### config.mk
export PLATFORM = asap7
export DESIGN_NAME = multibyte_add_ctrl_flat
export DESIGN_NICKNAME = d
export VERILOG_FILES = /design/src/rtl/multibyte_add_ctrl_pkg.sv /design/src/rtl/multibyte_add_ctrl_if.sv /design/src/rtl/multibyte_add_ctrl_hba.sv /design/src/rtl/multibyte_add_ctrl.sv /design/src/flat_wrapper.sv
export SDC_FILE = /design/constraint.sdc
export NUM_CORES = 1
export LEC_CHECK = 0
export BUFFER_PORTS_ARGS = -buffer_cell BUFx2_ASAP7_75t_R
export CAP_MARGIN = 20
export CORE_ASPECT_RATIO = 0.8
export CORE_MARGIN = 1
export CORE_UTILIZATION = 35
export CORNER = BC
export DETAILED_ROUTE_END_ITERATION = 12
export MAX_ROUTING_LAYER = M5
export PLACE_DENSITY_LB_ADDON = 0.08
export SLEW_MARGIN = 20
export SYNTH_ARGS = -nofsm -noshare
export SYNTH_HDL_FRONTEND = slang
export SYNTH_HIERARCHICAL = 1
export SYNTH_MINIMUM_KEEP_SIZE = 0
export SYNTH_SLANG_ARGS = --single-unit
export TNS_END_PERCENT = 30
### constraint.sdc
# times in ps, capacitances in fF
create_clock -name clk -period 320 [get_ports clk]
set_clock_uncertainty 15 [all_clocks]
set_input_delay 64 -clock clk [delete_from_list [all_inputs] [get_ports clk]]
set_output_delay 64 -clock clk [all_outputs]
set_load 1 [all_outputs]
### src/rtl/multibyte_add_ctrl_pkg.sv
// ============================================================================
// Module   : multibyte_add_ctrl_pkg
// Brief    : Shared types and constants for the byte-serial add/sub controller.
// Revision : 1.0 - initial release
// ============================================================================
`default_nettype none

package multibyte_add_ctrl_pkg;

  localparam int BYTE_W         = 8;
  localparam int NBYTES_DEFAULT = 4;

  typedef enum logic [1:0] {
    IDLE = 2'd0,
    RUN  = 2'd1,
    DONE = 2'd2
  } state_e;

endpackage

`default_nettype wire

### src/rtl/multibyte_add_ctrl_if.sv
// ============================================================================
// Module   : multibyte_add_ctrl_if
// Brief    : Request/response handshake bundle for multibyte_add_ctrl.
// Revision : 1.0 - initial release
// ============================================================================
`default_nettype none

interface multibyte_add_ctrl_if
  import multibyte_add_ctrl_pkg::*;
#(
  parameter int NBYTES = NBYTES_DEFAULT
);
  localparam int W = BYTE_W * NBYTES;

  logic         in_valid;
  logic         in_ready;
  logic [W-1:0] a;
  logic [W-1:0] b;
  logic         sub;
  logic         out_valid;
  logic         out_ready;
  logic [W-1:0] sum;
  logic         cout;
  logic         ovf;

  modport master (
    output in_valid, a, b, sub, out_ready,
    input  in_ready, out_valid, sum, cout, ovf
  );

  modport slave (
    input  in_valid, a, b, sub, out_ready,
    output in_ready, out_valid, sum, cout, ovf
  );

endinterface

`default_nettype wire

### src/rtl/multibyte_add_ctrl_hba.sv
// ============================================================================
// Module   : hba
// Brief    : 8-bit hybrid adder - two 4-bit lookahead nibbles, rippled.
// Revision : 1.0 - initial release
// ============================================================================
`default_nettype none

module hba (
  input  logic [7:0] a,
  input  logic [7:0] b,
  input  logic       cin,
  output logic [7:0] s,
  output logic       cout
);

  logic [2:0] w_nc;

  assign w_nc[0] = cin;

  for (genvar n = 0; n < 2; n++) begin : g_nib
    logic [3:0] w_g;
    logic [3:0] w_p;
    logic [4:0] w_c;

    assign w_g    = a[n*4 +: 4] & b[n*4 +: 4];
    assign w_p    = a[n*4 +: 4] ^ b[n*4 +: 4];
    assign w_c[0] = w_nc[n];
    assign w_c[1] = w_g[0] | (w_p[0] & w_c[0]);
    assign w_c[2] = w_g[1] | (w_p[1] & w_g[0]) | (w_p[1] & w_p[0] & w_c[0]);
    assign w_c[3] = w_g[2] | (w_p[2] & w_g[1]) | (w_p[2] & w_p[1] & w_g[0])
                  | (w_p[2] & w_p[1] & w_p[0] & w_c[0]);
    assign w_c[4] = w_g[3] | (w_p[3] & w_g[2]) | (w_p[3] & w_p[2] & w_g[1])
                  | (w_p[3] & w_p[2] & w_p[1] & w_g[0])
                  | (w_p[3] & w_p[2] & w_p[1] & w_p[0] & w_c[0]);

    assign s[n*4 +: 4] = w_p ^ w_c[3:0];
    assign w_nc[n+1]   = w_c[4];
  end

  assign cout = w_nc[2];

endmodule

`default_nettype wire

### src/rtl/multibyte_add_ctrl.sv
// ============================================================================
// Module   : multibyte_add_ctrl
// Brief    : Byte-serial W-bit add/subtract through a single 8-bit adder.
// Revision : 1.0 - initial release
// ============================================================================
`default_nettype none

module multibyte_add_ctrl
  import multibyte_add_ctrl_pkg::*;
#(
  parameter int NBYTES = NBYTES_DEFAULT
) (
  input  logic                clk,
  input  logic                rst_n,
  multibyte_add_ctrl_if.slave bus
);

  localparam int W    = BYTE_W * NBYTES;
  localparam int IDXW = $clog2(NBYTES);

  localparam logic [1:0] ST_IDLE = IDLE;
  localparam logic [1:0] ST_RUN  = RUN;
  localparam logic [1:0] ST_DONE = DONE;

  localparam logic [IDXW-1:0] c_last_idx = IDXW'(NBYTES - 1);

  logic [1:0]      r_state;
  logic [IDXW-1:0] r_idx;
  logic            r_carry;
  logic [W-1:0]    r_a;
  logic [W-1:0]    r_b;
  logic            r_sub;
  logic [W-1:0]    r_sum;
  logic            r_cout;
  logic            r_ovf;

  logic [IDXW+2:0] w_base;
  logic [7:0]      w_a_byte;
  logic [7:0]      w_b_byte;
  logic [7:0]      w_s;
  logic            w_co;
  logic            w_ovf;

  assign w_base   = {r_idx, 3'b000};
  assign w_a_byte = r_a[w_base +: BYTE_W];
  assign w_b_byte = r_b[w_base +: BYTE_W] ^ {BYTE_W{r_sub}};

  hba u_hba (
    .a    (w_a_byte),
    .b    (w_b_byte),
    .cin  (r_carry),
    .s    (w_s),
    .cout (w_co)
  );

  // Signed overflow: operands agree in sign but the result does not.
  assign w_ovf = ~(r_a[W-1] ^ (r_b[W-1] ^ r_sub)) & (w_s[7] ^ r_a[W-1]);

  always_ff @(posedge clk or negedge rst_n) begin
    if (!rst_n) begin
      r_state <= ST_IDLE;
      r_idx   <= '0;
      r_carry <= 1'b0;
      r_a     <= '0;
      r_b     <= '0;
      r_sub   <= 1'b0;
      r_sum   <= '0;
      r_cout  <= 1'b0;
      r_ovf   <= 1'b0;
    end else begin
      case (r_state)
        ST_IDLE: begin
          if (bus.in_valid) begin
            r_a     <= bus.a;
            r_b     <= bus.b;
            r_sub   <= bus.sub;
            r_carry <= bus.sub;
            r_idx   <= '0;
            r_state <= ST_RUN;
          end
        end
        ST_RUN: begin
          r_sum[w_base +: BYTE_W] <= w_s;
          r_carry                 <= w_co;
          if (r_idx == c_last_idx) begin
            r_cout  <= w_co;
            r_ovf   <= w_ovf;
            r_idx   <= '0;
            r_state <= ST_DONE;
          end else begin
            r_idx <= r_idx + IDXW'(1);
          end
        end
        ST_DONE: begin
          if (bus.out_ready) r_state <= ST_IDLE;
        end
        default: r_state <= ST_IDLE;
      endcase
    end
  end

  assign bus.in_ready  = (r_state == ST_IDLE);
  assign bus.out_valid = (r_state == ST_DONE);
  assign bus.sum       = r_sum;
  assign bus.cout      = r_cout;
  assign bus.ovf       = r_ovf;

endmodule

`default_nettype wire

### src/flat_wrapper.sv
// flat-port wrapper written by rule: the top's interface ports become plain ports
module multibyte_add_ctrl_flat import multibyte_add_ctrl_pkg::*;
#(
  parameter int NBYTES = NBYTES_DEFAULT
)
  (clk, rst_n, bus_in_valid, bus_a, bus_b, bus_sub, bus_out_ready, bus_in_ready, bus_out_valid, bus_sum, bus_cout, bus_ovf);
  multibyte_add_ctrl_if #(.NBYTES(NBYTES)) bus_i ();
  input  logic clk;
  input  logic rst_n;
  input wire logic [$bits(bus_i.in_valid)-1:0] bus_in_valid;
  input wire logic [$bits(bus_i.a)-1:0] bus_a;
  input wire logic [$bits(bus_i.b)-1:0] bus_b;
  input wire logic [$bits(bus_i.sub)-1:0] bus_sub;
  input wire logic [$bits(bus_i.out_ready)-1:0] bus_out_ready;
  output wire logic [$bits(bus_i.in_ready)-1:0] bus_in_ready;
  output wire logic [$bits(bus_i.out_valid)-1:0] bus_out_valid;
  output wire logic [$bits(bus_i.sum)-1:0] bus_sum;
  output wire logic [$bits(bus_i.cout)-1:0] bus_cout;
  output wire logic [$bits(bus_i.ovf)-1:0] bus_ovf;
  assign bus_i.in_valid = bus_in_valid;
  assign bus_i.a = bus_a;
  assign bus_i.b = bus_b;
  assign bus_i.sub = bus_sub;
  assign bus_i.out_ready = bus_out_ready;
  assign bus_in_ready = bus_i.in_ready;
  assign bus_out_valid = bus_i.out_valid;
  assign bus_sum = bus_i.sum;
  assign bus_cout = bus_i.cout;
  assign bus_ovf = bus_i.ovf;
  multibyte_add_ctrl #(.NBYTES(NBYTES)) u_core (.clk(clk), .rst_n(rst_n), .bus(bus_i));
endmodule
; Word level (Yosys, flattened, before mapping)
; Index checks and enable logic that the tools add are counted.
[op_classes]
bitwise = 64
n_addsub = 2
n_shift = 4
n_reduce_logical = 6
n_eq_ne = 6
mux = 10
[op_table]
columns = cell, count
row1 = $shiftx A32 B6 Y8, 2
row2 = $and A1 B1 Y1, 33
row3 = $bwmux W32, 1
row4 = $shift A8 B7 Y32 const A, 1
row5 = $shiftx A8 B7 Y32, 1
row6 = $or A1 B1 Y1, 20
row7 = $xor A4 B4 Y4, 4
row8 = $mux W2, 5
row9 = $and A4 B4 Y4, 2
row10 = $xor A8 B8 Y8, 1
row11 = $neg A5 Y7, 1
row12 = $pmux W2 S3, 1
row13 = $reduce_and A2 Y1, 3
row14 = $eq A2 B2 Y1 const B, 2
row15 = $ne A2 B2 Y1 const B, 2
row16 = $pmux W2 S2, 1
row17 = $reduce_and A3 Y1, 1
row18 = $xor A1 B1 Y1, 3
row19 = $add A2 B1 Y2 const B, 1
row20 = $eq A2 B1 Y1 const B, 1
row21 = $logic_not A2 Y1, 1
row22 = $ne A2 B1 Y1 const B, 1
row23 = $pmux W1 S2, 1
row24 = $reduce_bool A2 Y1, 1
row25 = 2 further kinds, 2
[word_totals]
word_cells = 101
register_bits = 104
out_inout_bits = 36
in_bits = 69

; Logic depth before layout (Yosys ltp)
; Gate-level depths: netlist of run 1.
[depth]
ltp_word = 13
depth_mapped = 16
ltp_nobuf = 14

; Hierarchy
; The synthesis of run 1 kept the hierarchy.
[by_module_without_submodules]
columns = mod, cells_per_inst, seq_area_each_um2, area_each_um2, instances
row1 = multibyte_add_ctrl, 503, 39.424, 74.300, 1
row2 = hba, 36, 0.000, 4.491, 1

; Worst setup path after synthesis of run 1
; Ideal clock, no wire load.
[synth_timing]
kind = register to register
startpoint = register u_core.r_idx[0]
endpoint = register u_core.r_ovf (netlist: u_core/bus.ovf)
n_path_buf = 2
required_ps = 290.0
path_slack_ps = -38.2
stages_incl_launch_ff = 17
t_arrival_ps = 328.1
synth_period_minus_slack_ps = 358.2
path_cell_list = DFFASRHQNx1 -> BUFx6f -> BUFx6f -> NAND2x1 -> OA211x2 -> AO21x1 -> XNOR2x2 -> FAx1 -> INVx3 -> OA21x2 -> OA222x2 -> AO21x1 -> AO21x2 -> XNOR2x1 -> OR3x1 -> OA211x2 -> AOI21x1
[synth_between]
word_cells_on_any_way = 31
[synth_rtl]
columns = element, line
row1 = from (decl), multibyte_add_ctrl.sv:28  ; logic [IDXW-1:0] r_idx;
row2 = from (signal assigned), multibyte_add_ctrl.sv:91  ; r_idx <= r_idx + IDXW'(1);
row3 = $shiftx A32 B6 Y8 (*), multibyte_add_ctrl.sv:46  ; assign w_b_byte = r_b[w_base +: BYTE_W] ^ {BYTE_W{r_sub}};
row4 = $xor A8 B8 Y8 (*), multibyte_add_ctrl.sv:46
row5 = via u_core.w_b_byte[0], multibyte_add_ctrl.sv:39  ; logic [7:0] w_b_byte;
row6 = $and A4 B4 Y4 / $xor A4 B4 Y4 (equally long branches), "multibyte_add_ctrl_hba.sv:25, multibyte_add_ctrl_hba.sv:26"
row7 = $and A1 B1 Y1 (on tied branches), "multibyte_add_ctrl_hba.sv:33, multibyte_add_ctrl_hba.sv:34"
row8 = $or A1 B1 Y1 / $and A1 B1 Y1 (equally long branches), "multibyte_add_ctrl_hba.sv:33, multibyte_add_ctrl_hba.sv:34"
row9 = $or A1 B1 Y1 (*), multibyte_add_ctrl_hba.sv:34  ; | (w_p[3] & w_p[2] & w_p[1] & w_p[0] & w_c[0]);
row10 = $and A1 B1 Y1 (*), multibyte_add_ctrl_hba.sv:31  ; | (w_p[2] & w_p[1] & w_p[0] & w_c[0]);
row11 = $or A1 B1 Y1 (*), multibyte_add_ctrl_hba.sv:31
row12 = $xor A4 B4 Y4 (*), multibyte_add_ctrl_hba.sv:36  ; assign s[n*4 +: 4] = w_p ^ w_c[3:0];
row13 = via u_core.w_s[7], multibyte_add_ctrl.sv:40  ; logic [7:0] w_s;
row14 = $xor A1 B1 Y1 (*), multibyte_add_ctrl.sv:57  ; assign w_ovf = ~(r_a[W-1] ^ (r_b[W-1] ^ r_sub)) & (w_s[7] ^ r_a[W-1]);
row15 = $and A1 B1 Y1 (*), multibyte_add_ctrl.sv:57
row16 = to (signal assigned), multibyte_add_ctrl.sv:87  ; r_ovf <= w_ovf;
row17 = to (decl), multibyte_add_ctrl.sv:35  ; logic r_ovf;
; The timed path passes the listed nets; every way through them passes the cells marked *.
; A chain may end at the register's enable or synchronous reset.

; Worst setup path in the final report of run 1
[layout_timing]
startpoint = register u_core.r_idx[0]
endpoint = register u_core.r_ovf (netlist: u_core/bus.ovf)
[layout_between]
word_cells_on_any_way = 31
[layout_rtl]
columns = element, line
row1 = $shiftx A32 B6 Y8 (*), multibyte_add_ctrl.sv:46
row2 = $xor A8 B8 Y8 (*), multibyte_add_ctrl.sv:46
row3 = via u_core.w_b_byte[1], multibyte_add_ctrl.sv:39
row4 = $and A4 B4 Y4 / $xor A4 B4 Y4 (equally long branches), "multibyte_add_ctrl_hba.sv:25, multibyte_add_ctrl_hba.sv:26"
row5 = $and A1 B1 Y1 (on tied branches), "multibyte_add_ctrl_hba.sv:32, multibyte_add_ctrl_hba.sv:33, multibyte_add_ctrl_hba.sv:34"
row6 = "$or A1 B1 Y1, or another cell as far along", multibyte_add_ctrl_hba.sv:32  ; assign w_c[4] = w_g[3] | (w_p[3] & w_g[2]) | (w_p[3] & w_p[2] & w_g[1])
row7 = $or A1 B1 Y1 / $and A1 B1 Y1 (equally long branches), "multibyte_add_ctrl_hba.sv:33, multibyte_add_ctrl_hba.sv:34"
row8 = $or A1 B1 Y1 (*), multibyte_add_ctrl_hba.sv:34
row9 = $and A1 B1 Y1 (*), multibyte_add_ctrl_hba.sv:31
row10 = $or A1 B1 Y1 (*), multibyte_add_ctrl_hba.sv:31
row11 = $xor A4 B4 Y4 (*), multibyte_add_ctrl_hba.sv:36
row12 = via u_core.w_s[7], multibyte_add_ctrl.sv:40
row13 = $xor A1 B1 Y1 (*), multibyte_add_ctrl.sv:57
row14 = $and A1 B1 Y1 (*), multibyte_add_ctrl.sv:57
; Marks and branches as above.

==> results.md, run 1 <==
Outcome:
- The flow ran to the end, but the final reports show violations.
- The checks that failed: setup timing.

Detailed routing:
- The first routing iteration left 108 violations.
- Wire segments on M4 add up to 111 µm in the final route.
- The post-detailed-route count of antenna-violating nets is 0.
- After detailed routing, the average wire length per cell comes to 1.937 µm.
- The count of vias placed by the detailed router is 5334.
- The sum of routed wire segments on M2 is 745 µm.
- The via density per instance is 6.117.
- The routed design uses 775 µm of M3 wire.
- The number of detailed-routing iterations run before antenna repair is 3.
- The routed design has 1689 µm of wire.
- The post-detailed-route DRC marker count is 0.

Yosys:
- Of the total synthesized cell area, the portion taken by XOR and XNOR cells is 3.812%.
- The compound-cell area share of the yosys netlist is 20.06%.
- The synthesized netlist devotes 1.536% of its cell area to adder and majority cells.
- Ranked by total cell area, the synthesized netlist is headed by DFFASRHQNx1_ASAP7_75t_R 50%, AO21x1_ASAP7_75t_R 13%, NOR2x1_ASAP7_75t_R 10%.
- For this run, the number of Yosys warnings is 34.
- In the synthesized netlist the async set-or-reset flop fraction comes to 100.0%.
- The post-synthesis sequential element count is 104.
- After synthesis, the netlist uses 34 different library cells.
- In this run the cell area of the synthesized design comes to 78.79 µm².
- For this run, the leading register cell type out of synthesis is DFFASRHQNx1_ASAP7_75t_R.
- Sequential cells were found to cover 50.04% of the synthesized design area.
- The basic-gate share of the synthesized area counting and, or, nand and nor cells is 16.62%.
- By count the netlist is led by 115 x AO21x1_ASAP7_75t_R, 104 x DFFASRHQNx1_ASAP7_75t_R, 91 x NOR2x1_ASAP7_75t_R, 60 x INVx1_ASAP7_75t_R.
- In the synthesized netlist, the number of instances is 539.
- By area, the combinational part of the netlist is dominated by compound AO/OA/AOI/OAI gates.
- The most frequent cell after synthesis is AO21x1_ASAP7_75t_R.
- DFFASRHQNx1_ASAP7_75t_R takes more of the synthesized area than any other cell.
- The proportion of netlist area held by the largest area contributor is 50.04%.
- The post-synthesis area per instance is 0.1462 µm².

Clock tree:
- Counting along the longest clock path gives a buffer depth of 2.
- TritonCTS built the clock tree.
- After clock tree synthesis, the setup repair step added 0 buffers.
- The number of sinks handled by clock tree synthesis is 104.
- The latest clock arrival within the worst-skew pair is 52 ps.
- The post-CTS clock slew at the launch and capture registers of the worst setup and hold paths is 25 ps.
- The number of buffers created by CTS is 9.
- The level count of the clock H-tree is 3.
- The cell chosen for the clock root is BUFx4_ASAP7_75t_R.

Die:
- The floorplan step defined a core boundary enclosing 221.5 µm².
- The starting density of the core is 35.58%.
- The die boundary height is 15.42 µm.
- The area of the die is 289.5 µm².
- In this run the core area contains 49 standard-cell rows.
- 105 I/O pins were placed.
- The x dimension of the die is 18.77 µm.

Place:
- Once placement finished, the instance area stood at 94.86 µm².
- The count of buffers from port buffering is 104.
- Detailed placement finished with a half-perimeter wire length of 1280 µm.
- At the end of routability-driven placement, the weighted congestion stood at 0.5749.

Layout:
- In the final design database the tool counted 843 nets.
- The area overhead of the layout relative to synthesis is 22.50%.
- The share of post-route cells with drive strength above 1 is 30.62%.
- 0 antenna diodes ended up in the layout.
- After routing the design area is 96.52 µm².

Worst setup path:
- On the critical path the largest part of the delay comes from compound AO/OA/AOI/OAI gates.
- The source of the worst register-to-register timing path is u_core/r_idx[0].
- The count of buffering cells on the critical path with inverters included is 1.
- The endpoint of the worst-slack reg-to-reg timing path is u_core/bus.ovf.
- Of all nets on the critical path, the largest fanout is 20.
- In this run the number of cells on the critical path is 13.
- The critical path goes through BUFx5, OR2x2, OAI21x1, AO21x1, XNOR2x2, AO22x1, OA222x2, AO21x1, AO21x2, XNOR2x1, OR3x1, OA211x2, AOI21x1.
- The worst setup path is captured at a register.
- The slack of the worst reg-to-reg path is -31 ps.
- The most numerous cell type found on the critical path is AO21x1_ASAP7_75t_R.
- The category of the worst setup path launch point is a register.
- STA puts the critical path data required time at 340 ps.
- The maximum single-stage delay on the critical path is 59 ps.
- STA puts the critical path data arrival time at 372 ps.
- The end point of the critical path is u_core/bus.ovf.
- The critical path start-end classification is reg -> reg.
- The timing startpoint of the critical path is u_core/r_idx[0].
- The library cell contributing the largest single delay on the critical path is DFFASRHQNx1_ASAP7_75t_R.
- Measured in cells, the most critical reg-to-reg path has a length of 13.

Min path:
- The worst hold path passes through 2 cells.
- In this run the most critical hold path is launched from bus_a[27].
- The path class of the tightest hold or removal check is in -> reg.

Timing:
- The total of endpoints with negative setup slack in the final report is 19.
- The worst path in the final design needs a cycle of 351.1 ps, including I/O delays and setup.
- Setup repair after global routing could not meet its margin everywhere.
- The share of the cycle needed by the critical path after routing is 109.7%.
- The final hold violation count is 0.
- Static timing analysis puts the maximum clock frequency at 2.848 GHz.
- The relative slew slack is 60.35%.
- The number of max-slew violations in the final report is 0.
- The actual slew at the worst max-slew pin is 126.9 ps.
- The slack of the critical path is -31.14 ps.

GRT:
- Summed over all layers, the global routing overflow is 0.
- The first global-routing pass estimated 2685 µm of wire.
- In the global route stage, overall resource usage came out at 9.494%.
- Entering global routing, the biggest net connects 60 pins.
- The via count of the first global-routing pass was 5130.

Flow run:
- The number of maximum-capacitance violations is 0.
[through the flow]
step | TNS (ps) | setup slack [ps] | util, % | cells | hold slack [ps]
3_5_place_dp | -213.6 | -24.76 | 42.83 | 856 | 24.24
5_1_grt | -462.6 | -37.32 | 43.58 | 872 | 3.508
3_3_place_gp | -188.9 | -23.76 | 42.83 | 856 | 25.12
4_1_cts | -267.2 | -27.99 | 43.58 | 872 | 5.223
6_report | -309.5 | -31.14 | 43.58 | 872 | 6.986
2_1_floorplan | -129.9 | -35.34 | - | 642 | 22.33
[per-layer routing]
layer	part of all wire, %	up-vias	global-route usage [%]
M1	-	2066	-
M2	44	2959	18.49
M3	46	243	13.36
M4	6.6	66	2.108
M5	3.3	0	1.991
M6	0	0	-
M7	0	-	-
[cell usage in the layout, fill, tap and decap left out, types with 3 or more instances in the layout]
cell type,n
NOR2x1_ASAP7_75t_R,91
BUFx6f_ASAP7_75t_R,5
TIEHIx1_ASAP7_75t_R,104
BUFx2_ASAP7_75t_R,107
AND4x1_ASAP7_75t_R,3
AO21x2_ASAP7_75t_R,4
AO21x1_ASAP7_75t_R,114
OAI21x1_ASAP7_75t_R,17
DFFASRHQNx1_ASAP7_75t_R,104
AND3x1_ASAP7_75t_R,3
BUFx4_ASAP7_75t_R,9
OA21x2_ASAP7_75t_R,3
INVx3_ASAP7_75t_R,3
FAx1_ASAP7_75t_R,4
BUFx3_ASAP7_75t_R,37
OR2x2_ASAP7_75t_R,16
NAND2x1_ASAP7_75t_R,17
OA211x2_ASAP7_75t_R,17
XNOR2x2_ASAP7_75t_R,6
OR3x1_ASAP7_75t_R,5
INVx1_ASAP7_75t_R,60
XOR2x2_ASAP7_75t_R,4
XNOR2x1_ASAP7_75t_R,8
MAJx2_ASAP7_75t_R,3
AND2x2_ASAP7_75t_R,13
[cell families (layout without fill, tap and decap cells)]
| family | Yosys count | in the layout |
|---|---|---|
| AOI/OAI and AO/OA | 163 | 163 |
| xor gates and xnor gates | 18 | 18 |
| adders and majority gates | 7 | 7 |
| buffers and inverters | 97 | 229 |
| DFF | 104 | 104 |
| other | 1 | 104 |
| and+or+nand+nor | 149 | 149 |
[cell type report]
type | count | area, µm²
inverter | 65 | 3.033
fill | 1170 | 125.0
clock buffer | 11 | 1.064
tap | 98 | 2.858
timing repair buffer | 149 | 12.00
sequential | 104 | 39.42
clock inverter | 4 | 0.3645
tie | 104 | 4.549
multi-input combinational | 337 | 33.23
[how the worst min path moves through the flow]
stage,endpoint,slack [ps]
floorplan,u_core/r_carry,22
global placement,u_core/r_carry,25
detailed placement,u_core/r_carry,24
CTS,u_core/r_a[12],5
global route,u_core/r_a[27],4
finish,u_core/r_a[27],7
[state kept, by name, summed over array words and instances, names as in the netlist, 2 cells and up]
signal and cells:
u_core/r_state 2, u_core/r_b 32, u_core/r_a 32, u_core/bus.sum 32, u_core/r_idx 2
[repair_timing]
item / in CTS / in global routing
hold buffers: 1 / 0
endpoints found under the hold margin: 3 / 0
setup endpoints to repair: 19 / 24
resized for setup: 4 / 0
pin swaps: 2 / 1
cloned: 0 / 0
Power of run 1 is left out: the tool's default activity adds up to more than one toggle a clock period on the data nets, which glitch-free logic cannot reach.
==> inputs of run 2 (changes only) <==
--- a/config.mk
+++ b/config.mk
@@ -5,7 +5,7 @@
 export SDC_FILE = /design/constraint.sdc
 export NUM_CORES = 1
 export LEC_CHECK = 0
-export BUFFER_PORTS_ARGS = -buffer_cell BUFx2_ASAP7_75t_R
+export BUFFER_PORTS_ARGS = -buffer_cell BUFx4_ASAP7_75t_R
 export CAP_MARGIN = 20
 export CORE_ASPECT_RATIO = 0.8
 export CORE_MARGIN = 1
==> results.md, run 2 (same netlist as run 1, synthesis figures left out) <==
Worst setup path:
- The worst path arrival time is 363 ps.
- The sort of element at the end of the critical path is a register.
- By startpoint and endpoint, the worst setup path is classified as reg -> reg.
- The category of the worst setup path launch point is a register.
- The worst-path maximum fanout is 8.
- At the worst endpoint, the required time is 342 ps.

Clock tree:
- No sink is reached through more buffers than the 2 on the longest clock path.
- TritonCTS built the clock tree.
- The clock drives 104 sinks.
- At the later pin of the worst-skew pair, clock insertion delay measures 51 ps.
- The quantity of hold-fixing buffers added after cts is 0.
- In this run the number of H-tree levels came out at 3.
- The number of clock buffers added by TritonCTS is 9.
- After clock tree synthesis, the clock-pin slew on the worst setup and hold paths is 24 ps.
- The tree is rooted in a BUFx4_ASAP7_75t_R.
- The post-cts sizing count is 0.

GRT:
- The total routing resource utilization after global routing is 9.563%.
- The pin count of the biggest net entering global routing is 68.
- Summed over all layers, the global routing overflow is 0.
- The wire length of the first global-routing pass is 2683 µm.
- The via count of the first global-routing pass was 5107.

Layout:
- 0 antenna diodes ended up in the layout.
- The net count of the finished layout is 842.
- Relative to the synthesized area, the layout overhead comes to 26.52%.
- Leaving out fill and tap cells, the most frequent cells in the layout are 115 x AO21x1_ASAP7_75t_R, 113 x BUFx4_ASAP7_75t_R, 104 x DFFASRHQNx1_ASAP7_75t_R, 104 x TIEHIx1_ASAP7_75t_R, 91 x NOR2x1_ASAP7_75t_R.
- Cells with a size suffix above 1 make up 30.49% of the layout.
- The library cell used most frequently in the layout, excluding fill and tap cells, is AO21x1_ASAP7_75t_R.
- For this run, the share of the core covered by cells in the final layout is 45.01%.
- The final non-filler cell total is 872.
- Fill cells in the final layout number 1174.

Timing:
- The number of max-slew violations in the final report came to 0.
- The post-route worst hold slack is 10.77 ps.
- At the pin with the least slew margin, the transition time is 161.5 ps.
- The final critical path time including I/O delays and setup is 341.4 ps.
- Setup repair after global routing could not meet its margin everywhere.
- Static timing analysis puts the maximum clock frequency at 2.929 GHz.
- The relative slew slack is 49.52%.
- The slack of the critical path is -21.38 ps.
- The total of endpoints with negative setup slack in the final report is 16.
- The final hold violation count is 0.
- Dividing the final minimum period by the clock period gives 106.7%.

Flow run:
- The number of maximum-capacitance violations is 0.

Detailed routing:
- The post-detailed-route count of antenna-violating nets is 0.
- The detailed router placed 5388 vias in this run.
- The initial DRC count is 135.
- The number of detailed-routing iterations run before antenna repair is 2.
- Dividing the detail-routed wire length by the instance count gives 1.925 µm.
- Wires add up to 1679 µm.
- Using the TritonRoute via totals, the vias-per-cell ratio works out to 6.179.
- For this run, design rule violations remaining after detail routing come to 0.

Place:
- The count of buffers from port buffering is 104.
- The post-DP HPWL is 1275 µm.
- The number of placed instances with taps included is 856.
- At the end of routability-driven placement, the weighted congestion stood at 0.5842.

Die:
- 105 I/O pins were placed.
- The starting density of the core is 35.58%.
- The floorplan step set the die height to 15.42 µm.
- In this run the core area contains 49 standard-cell rows.
- The core region is 221.5 µm².
- The area of the die is 289.5 µm².
- The x dimension of the die is 18.77 µm.

Min path:
- The class of the tightest hold or removal check is in -> async.

Outcome:
- The run finished, with violations left.
- The final reports fail on setup timing.
run 2: cell types whose count changed in the layout (fill, tap and decap cells not counted):
cell,previous run,this run
BUFx3_ASAP7_75t_R,37,33
AO21x1_ASAP7_75t_R,114,115
BUFx5_ASAP7_75t_R,1,0
INVx5_ASAP7_75t_R,2,1
AO21x2_ASAP7_75t_R,4,3
INVx3_ASAP7_75t_R,3,2
BUFx4_ASAP7_75t_R,9,113
BUFx6f_ASAP7_75t_R,5,11
BUFx12f_ASAP7_75t_R,1,0
BUFx2_ASAP7_75t_R,107,3
INVx4_ASAP7_75t_R,1,3
run 2: layout make-up:
| cell class | count | area [µm²] | area share [%] |
|---|---|---|---|
| Clock buffer | 12 | 1.137 | 1.141 |
| Multi-Input combinational cell | 337 | 33.21 | 33.32 |
| Clock inverter | 4 | 0.3645 | 0.3657 |
| Tie cell | 104 | 4.549 | 4.563 |
| Tap cell | 98 | 2.858 | 2.867 |
| Timing Repair Buffer | 148 | 15.10 | 15.15 |
| Sequential cell | 104 | 39.42 | 39.55 |
| Inverter | 65 | 3.033 | 3.042 |
run 2: path summary, 6_finish.rpt:
check / from / to / slack, ps / cells after the start
max: u_core/r_idx[0] / u_core/bus.ovf / -21 / 16
min in group clk: bus_a[23] / u_core/r_a[23] / 13 / 2
min reg2reg: u_core/r_carry / u_core/r_carry / 25 / 1
max reg2reg: u_core/r_idx[0] / u_core/bus.ovf / -21 / 16
max in group asynchronous: rst_n / u_core/bus.sum[22] / 178 / 2
min: rst_n / u_core/r_a[9] / 11 / 1
run 2: critical path, stage by stage (launching register included):
cell and delay [ps]:
DFFASRHQNx1_ASAP7_75t_R 45, BUFx6f_ASAP7_75t_R 17, BUFx6f_ASAP7_75t_R 14, INVx8_ASAP7_75t_R 5, OAI21x1_ASAP7_75t_R 8, AO21x1_ASAP7_75t_R 16, XNOR2x2_ASAP7_75t_R 27, FAx1_ASAP7_75t_R 23
INVx3_ASAP7_75t_R 8, OA21x2_ASAP7_75t_R 13, OA222x2_ASAP7_75t_R 23, AO21x1_ASAP7_75t_R 18, AO21x2_ASAP7_75t_R 20, XNOR2x1_ASAP7_75t_R 16, OR3x1_ASAP7_75t_R 20, OA211x2_ASAP7_75t_R 26
AOI21x1_ASAP7_75t_R 9
run 2: metrics by stage:
stage               cell area [µm²]  TNS (ps)  setup slack, ps
finish                        99.68    -142.2           -21.38
global route                  99.68    -315.3           -32.13
CTS                           99.77    -168.5           -20.84
detailed placement            98.18    -84.51           -17.54
global placement              98.18    -64.96           -15.17
floorplan                     83.49    -129.9           -35.34
run 2: metal layers:
metal | vias up | wire (µm) | GRT usage (%)
M1 | 2061 | - | -
M2 | 3000 | 741 | 18.32
M3 | 258 | 770 | 13.50
M4 | 69 | 107 | 2.259
M5 | 0 | 59 | 2.145
M6 | 0 | 0 | -
M7 | - | 0 | -
run 2: what timing repair did:
action,CTS,global route
pin swaps,4,5
endpoints found under the setup margin,16,19
setup buffers,1,0
Power of run 2 is left out for the same reason.
==> inputs of run 3 (changes only) <==
--- a/config.mk
+++ b/config.mk
@@ -14,6 +14,7 @@
 export DETAILED_ROUTE_END_ITERATION = 12
 export MAX_ROUTING_LAYER = M5
 export PLACE_DENSITY_LB_ADDON = 0.08
+export SETUP_SLACK_MARGIN = 15.0
 export SLEW_MARGIN = 20
 export SYNTH_ARGS = -nofsm -noshare
 export SYNTH_HDL_FRONTEND = slang
==> results.md, run 3 (same netlist as run 1, synthesis figures left out) <==
Detailed routing:
- Wire segments on M3 add up to 790 µm in the final route.
- After detailed routing, the total wire length is 1693 µm.
- The number of detailed-routing iterations run before antenna repair is 3.
- The count of vias placed by the detailed router is 5451.
- Dividing the detail-routed via count by the number of cells gives 6.216.
- The post-detailed-route DRC marker count is 0.
- The routed design uses 107 µm of M4 wire.
- The sum of routed wire segments on M2 is 735 µm.
- In this run the remaining antenna-violating nets after routing total 0.
- After detailed routing, the average wire length per cell comes to 1.930 µm.
- The first routing iteration left 164 violations.

Timing:
- The number of max-slew violations in the final report is 0.
- The final hold violation count is 0.
- Setup violations remaining at the end of the flow were counted as 20.
- The relative slew slack is 64.59%.
- Setup repair after global routing could not meet its margin everywhere.
- Adding up every negative setup slack in the final design gives -286.8 ps.
- For the pin with the worst max-slew slack, the measured transition is 113.3 ps.
- The final critical path time including I/O delays and setup is 348.3 ps.
- Final hold analysis gives a worst-case slack of 7.494 ps.
- The peak clock frequency supported by timing is 2.871 GHz.
- The slack of the critical path is -28.32 ps.
- Of the available clock period, the critical path in the final layout requires 108.9%.

Flow run:
- The number of maximum-capacitance violations is 0.

Worst setup path:
- Walking the worst path, the cells encountered are BUFx6f, BUFx6f, INVx8, OAI21x1, AO21x1, XNOR2x2, FAx1, INVx3, OA21x2, OA222x2, AO21x1, AO21x2, XNOR2x1, OR3x1, OA211x2, AOI21x1.
- The worst path arrival time is 370 ps.
- The critical path required time is 342 ps.
- The sort of element at the end of the critical path is a register.
- The largest individual stage delay along the critical path comes from the cell DFFASRHQNx1_ASAP7_75t_R.
- The startpoint identified for the worst register-to-register timing path is u_core/r_idx[0].
- The maximum single-stage delay on the critical path is 45 ps.
- In this run the worst path has a maximum fanout of 8.
- STA classifies the critical path startpoint as a register.
- The critical path start-end classification is reg -> reg.
- The slack of the worst reg-to-reg path is -28 ps.
- In this run the critical register-to-register path is captured at u_core/bus.ovf.
- The worst register-to-register path has a depth of 16.

Outcome:
- The checks that failed: setup timing.
- The flow ran to the end, but the final reports show violations.

Die:
- In this run the core area contains 49 standard-cell rows.
- The starting density of the core is 35.58%.
- Measured along the x axis, the die boundary spans 18.77 µm.
- In this run the standard cell core region covers 221.5 µm².
- The die boundary height is 15.42 µm.
- The I/O pin count is 105.
- The die covers 289.5 µm².

Place:
- The count of buffers from port buffering is 104.
- The post-place setup slack is -25.83 ps.
- The routability congestion estimate from global placement is 0.5852.
- Detailed placement ended at an HPWL of 1259 µm.

Layout:
- The most common cell after layout, fill and taps aside is AO21x1_ASAP7_75t_R.
- From synthesis to final layout, the design area changed by 27.98%.
- The net count of the finished layout is 847.
- The top cell types in the final layout, fill and taps aside, are 114 x AO21x1_ASAP7_75t_R, 113 x BUFx4_ASAP7_75t_R, 104 x DFFASRHQNx1_ASAP7_75t_R, 104 x TIEHIx1_ASAP7_75t_R, 91 x NOR2x1_ASAP7_75t_R.
- The antenna diode instance count is 0.
- The total of fill cells in the finished design is 1180.
- The share of post-route cells with drive strength above 1 is 31.07%.

GRT:
- The via count of the first global-routing pass came to 5273.
- The first global-routing pass estimated 2726 µm of wire.
- For this run, the total global-route usage over all layers was measured as 9.617%.
- Entering global routing, the biggest net connects 105 pins.
- Global routing finished with a remaining overflow of 0.

Clock tree:
- The number of buffers created by CTS is 9.
- The post-CTS clock slew at the launch and capture registers of the worst setup and hold paths is 23 ps.
- The number of sinks handled by clock tree synthesis is 104.
- At the later pin of the worst-skew pair, clock insertion delay measures 52 ps.
- The clock tree synthesis step divided the H-tree into 3 levels.
- The maximum buffer depth of the clock tree is 2.
- Clock tree synthesis selected as its root buffer the cell BUFx4_ASAP7_75t_R.
- TritonCTS built the clock tree.

Min path:
- The class of the tightest hold or removal check is in -> async.
run 3: changes by cell type in the layout (fill, tap and decap cells not counted):
cell,before,now
AO21x1_ASAP7_75t_R,115,114
AO21x2_ASAP7_75t_R,3,4
INVx5_ASAP7_75t_R,1,0
BUFx6f_ASAP7_75t_R,11,10
INVx3_ASAP7_75t_R,2,3
BUFx12f_ASAP7_75t_R,0,1
BUFx12_ASAP7_75t_R,0,1
BUFx16f_ASAP7_75t_R,0,2
BUFx3_ASAP7_75t_R,33,35
run 3: worst max-delay path by stage:
stage / start / endpoint / slack [ps]
3_3_place_gp: u_core/r_idx[0] / u_core/bus.ovf / -21
5_1_grt: u_core/r_idx[0] / u_core/bus.ovf / -35
2_1_floorplan: u_core/r_idx[0] / u_core/bus.ovf / -35
3_5_place_dp: u_core/r_idx[0] / u_core/bus.ovf / -26
6_report: u_core/r_idx[0] / u_core/bus.ovf / -28
4_1_cts: u_core/r_idx[0] / u_core/bus.ovf / -27
run 3: what timing repair did:
item,in CTS,in global routing
gates resized for setup,2,3
hold endpoints to repair,0,7
setup buffers,4,2
hold buffers,0,1
gates cloned,0,0
setup endpoints to repair,21,28
pin swaps,10,6
run 3: area by class of cell:
cell class	instances	area [µm²]	area share, %
Multi-Input combinational cell	337	33.23	32.95
Tie cell	104	4.549	4.511
Sequential cell	104	39.42	39.10
Timing Repair Buffer	153	16.11	15.98
Tap cell	98	2.858	2.834
Inverter	65	3.033	3.008
Clock inverter	4	0.3353	0.3326
Clock buffer	12	1.298	1.287
run 3: critical path: cells and delay by family, from the launching register on:
family	cells	cell delay [ps]
AO/OA/AOI/OAI	8	136
buffers and inverters	4	46
XOR/XNOR	2	45
flip-flops	1	45
adder cells (fa/ha/maj)	1	25
AND/OR/NAND/NOR	1	20
run 3: through the flow:
step | utilization, % | instance area [µm²] | std cells
final | 45.53 | 100.8 | 877
after global routing | 45.53 | 100.8 | 877
after CTS | 45.02 | 99.70 | 872
after detailed placement | 44.09 | 97.66 | 852
after global placement | 44.09 | 97.66 | 852
after floorplan | - | 83.49 | 642
run 3: routing by layer:
layer / vias up / track usage (%) / part of all wire (%)
M3: 245 / 13.78 / 47
M5: 0 / 2.145 / 3.5
M2: 3065 / 18.21 / 43
M1: 2072 / - / -
M4: 69 / 2.259 / 6.3
M6: 0 / - / 0
M7: - / - / 0
Power of run 3 is left out for the same reason.
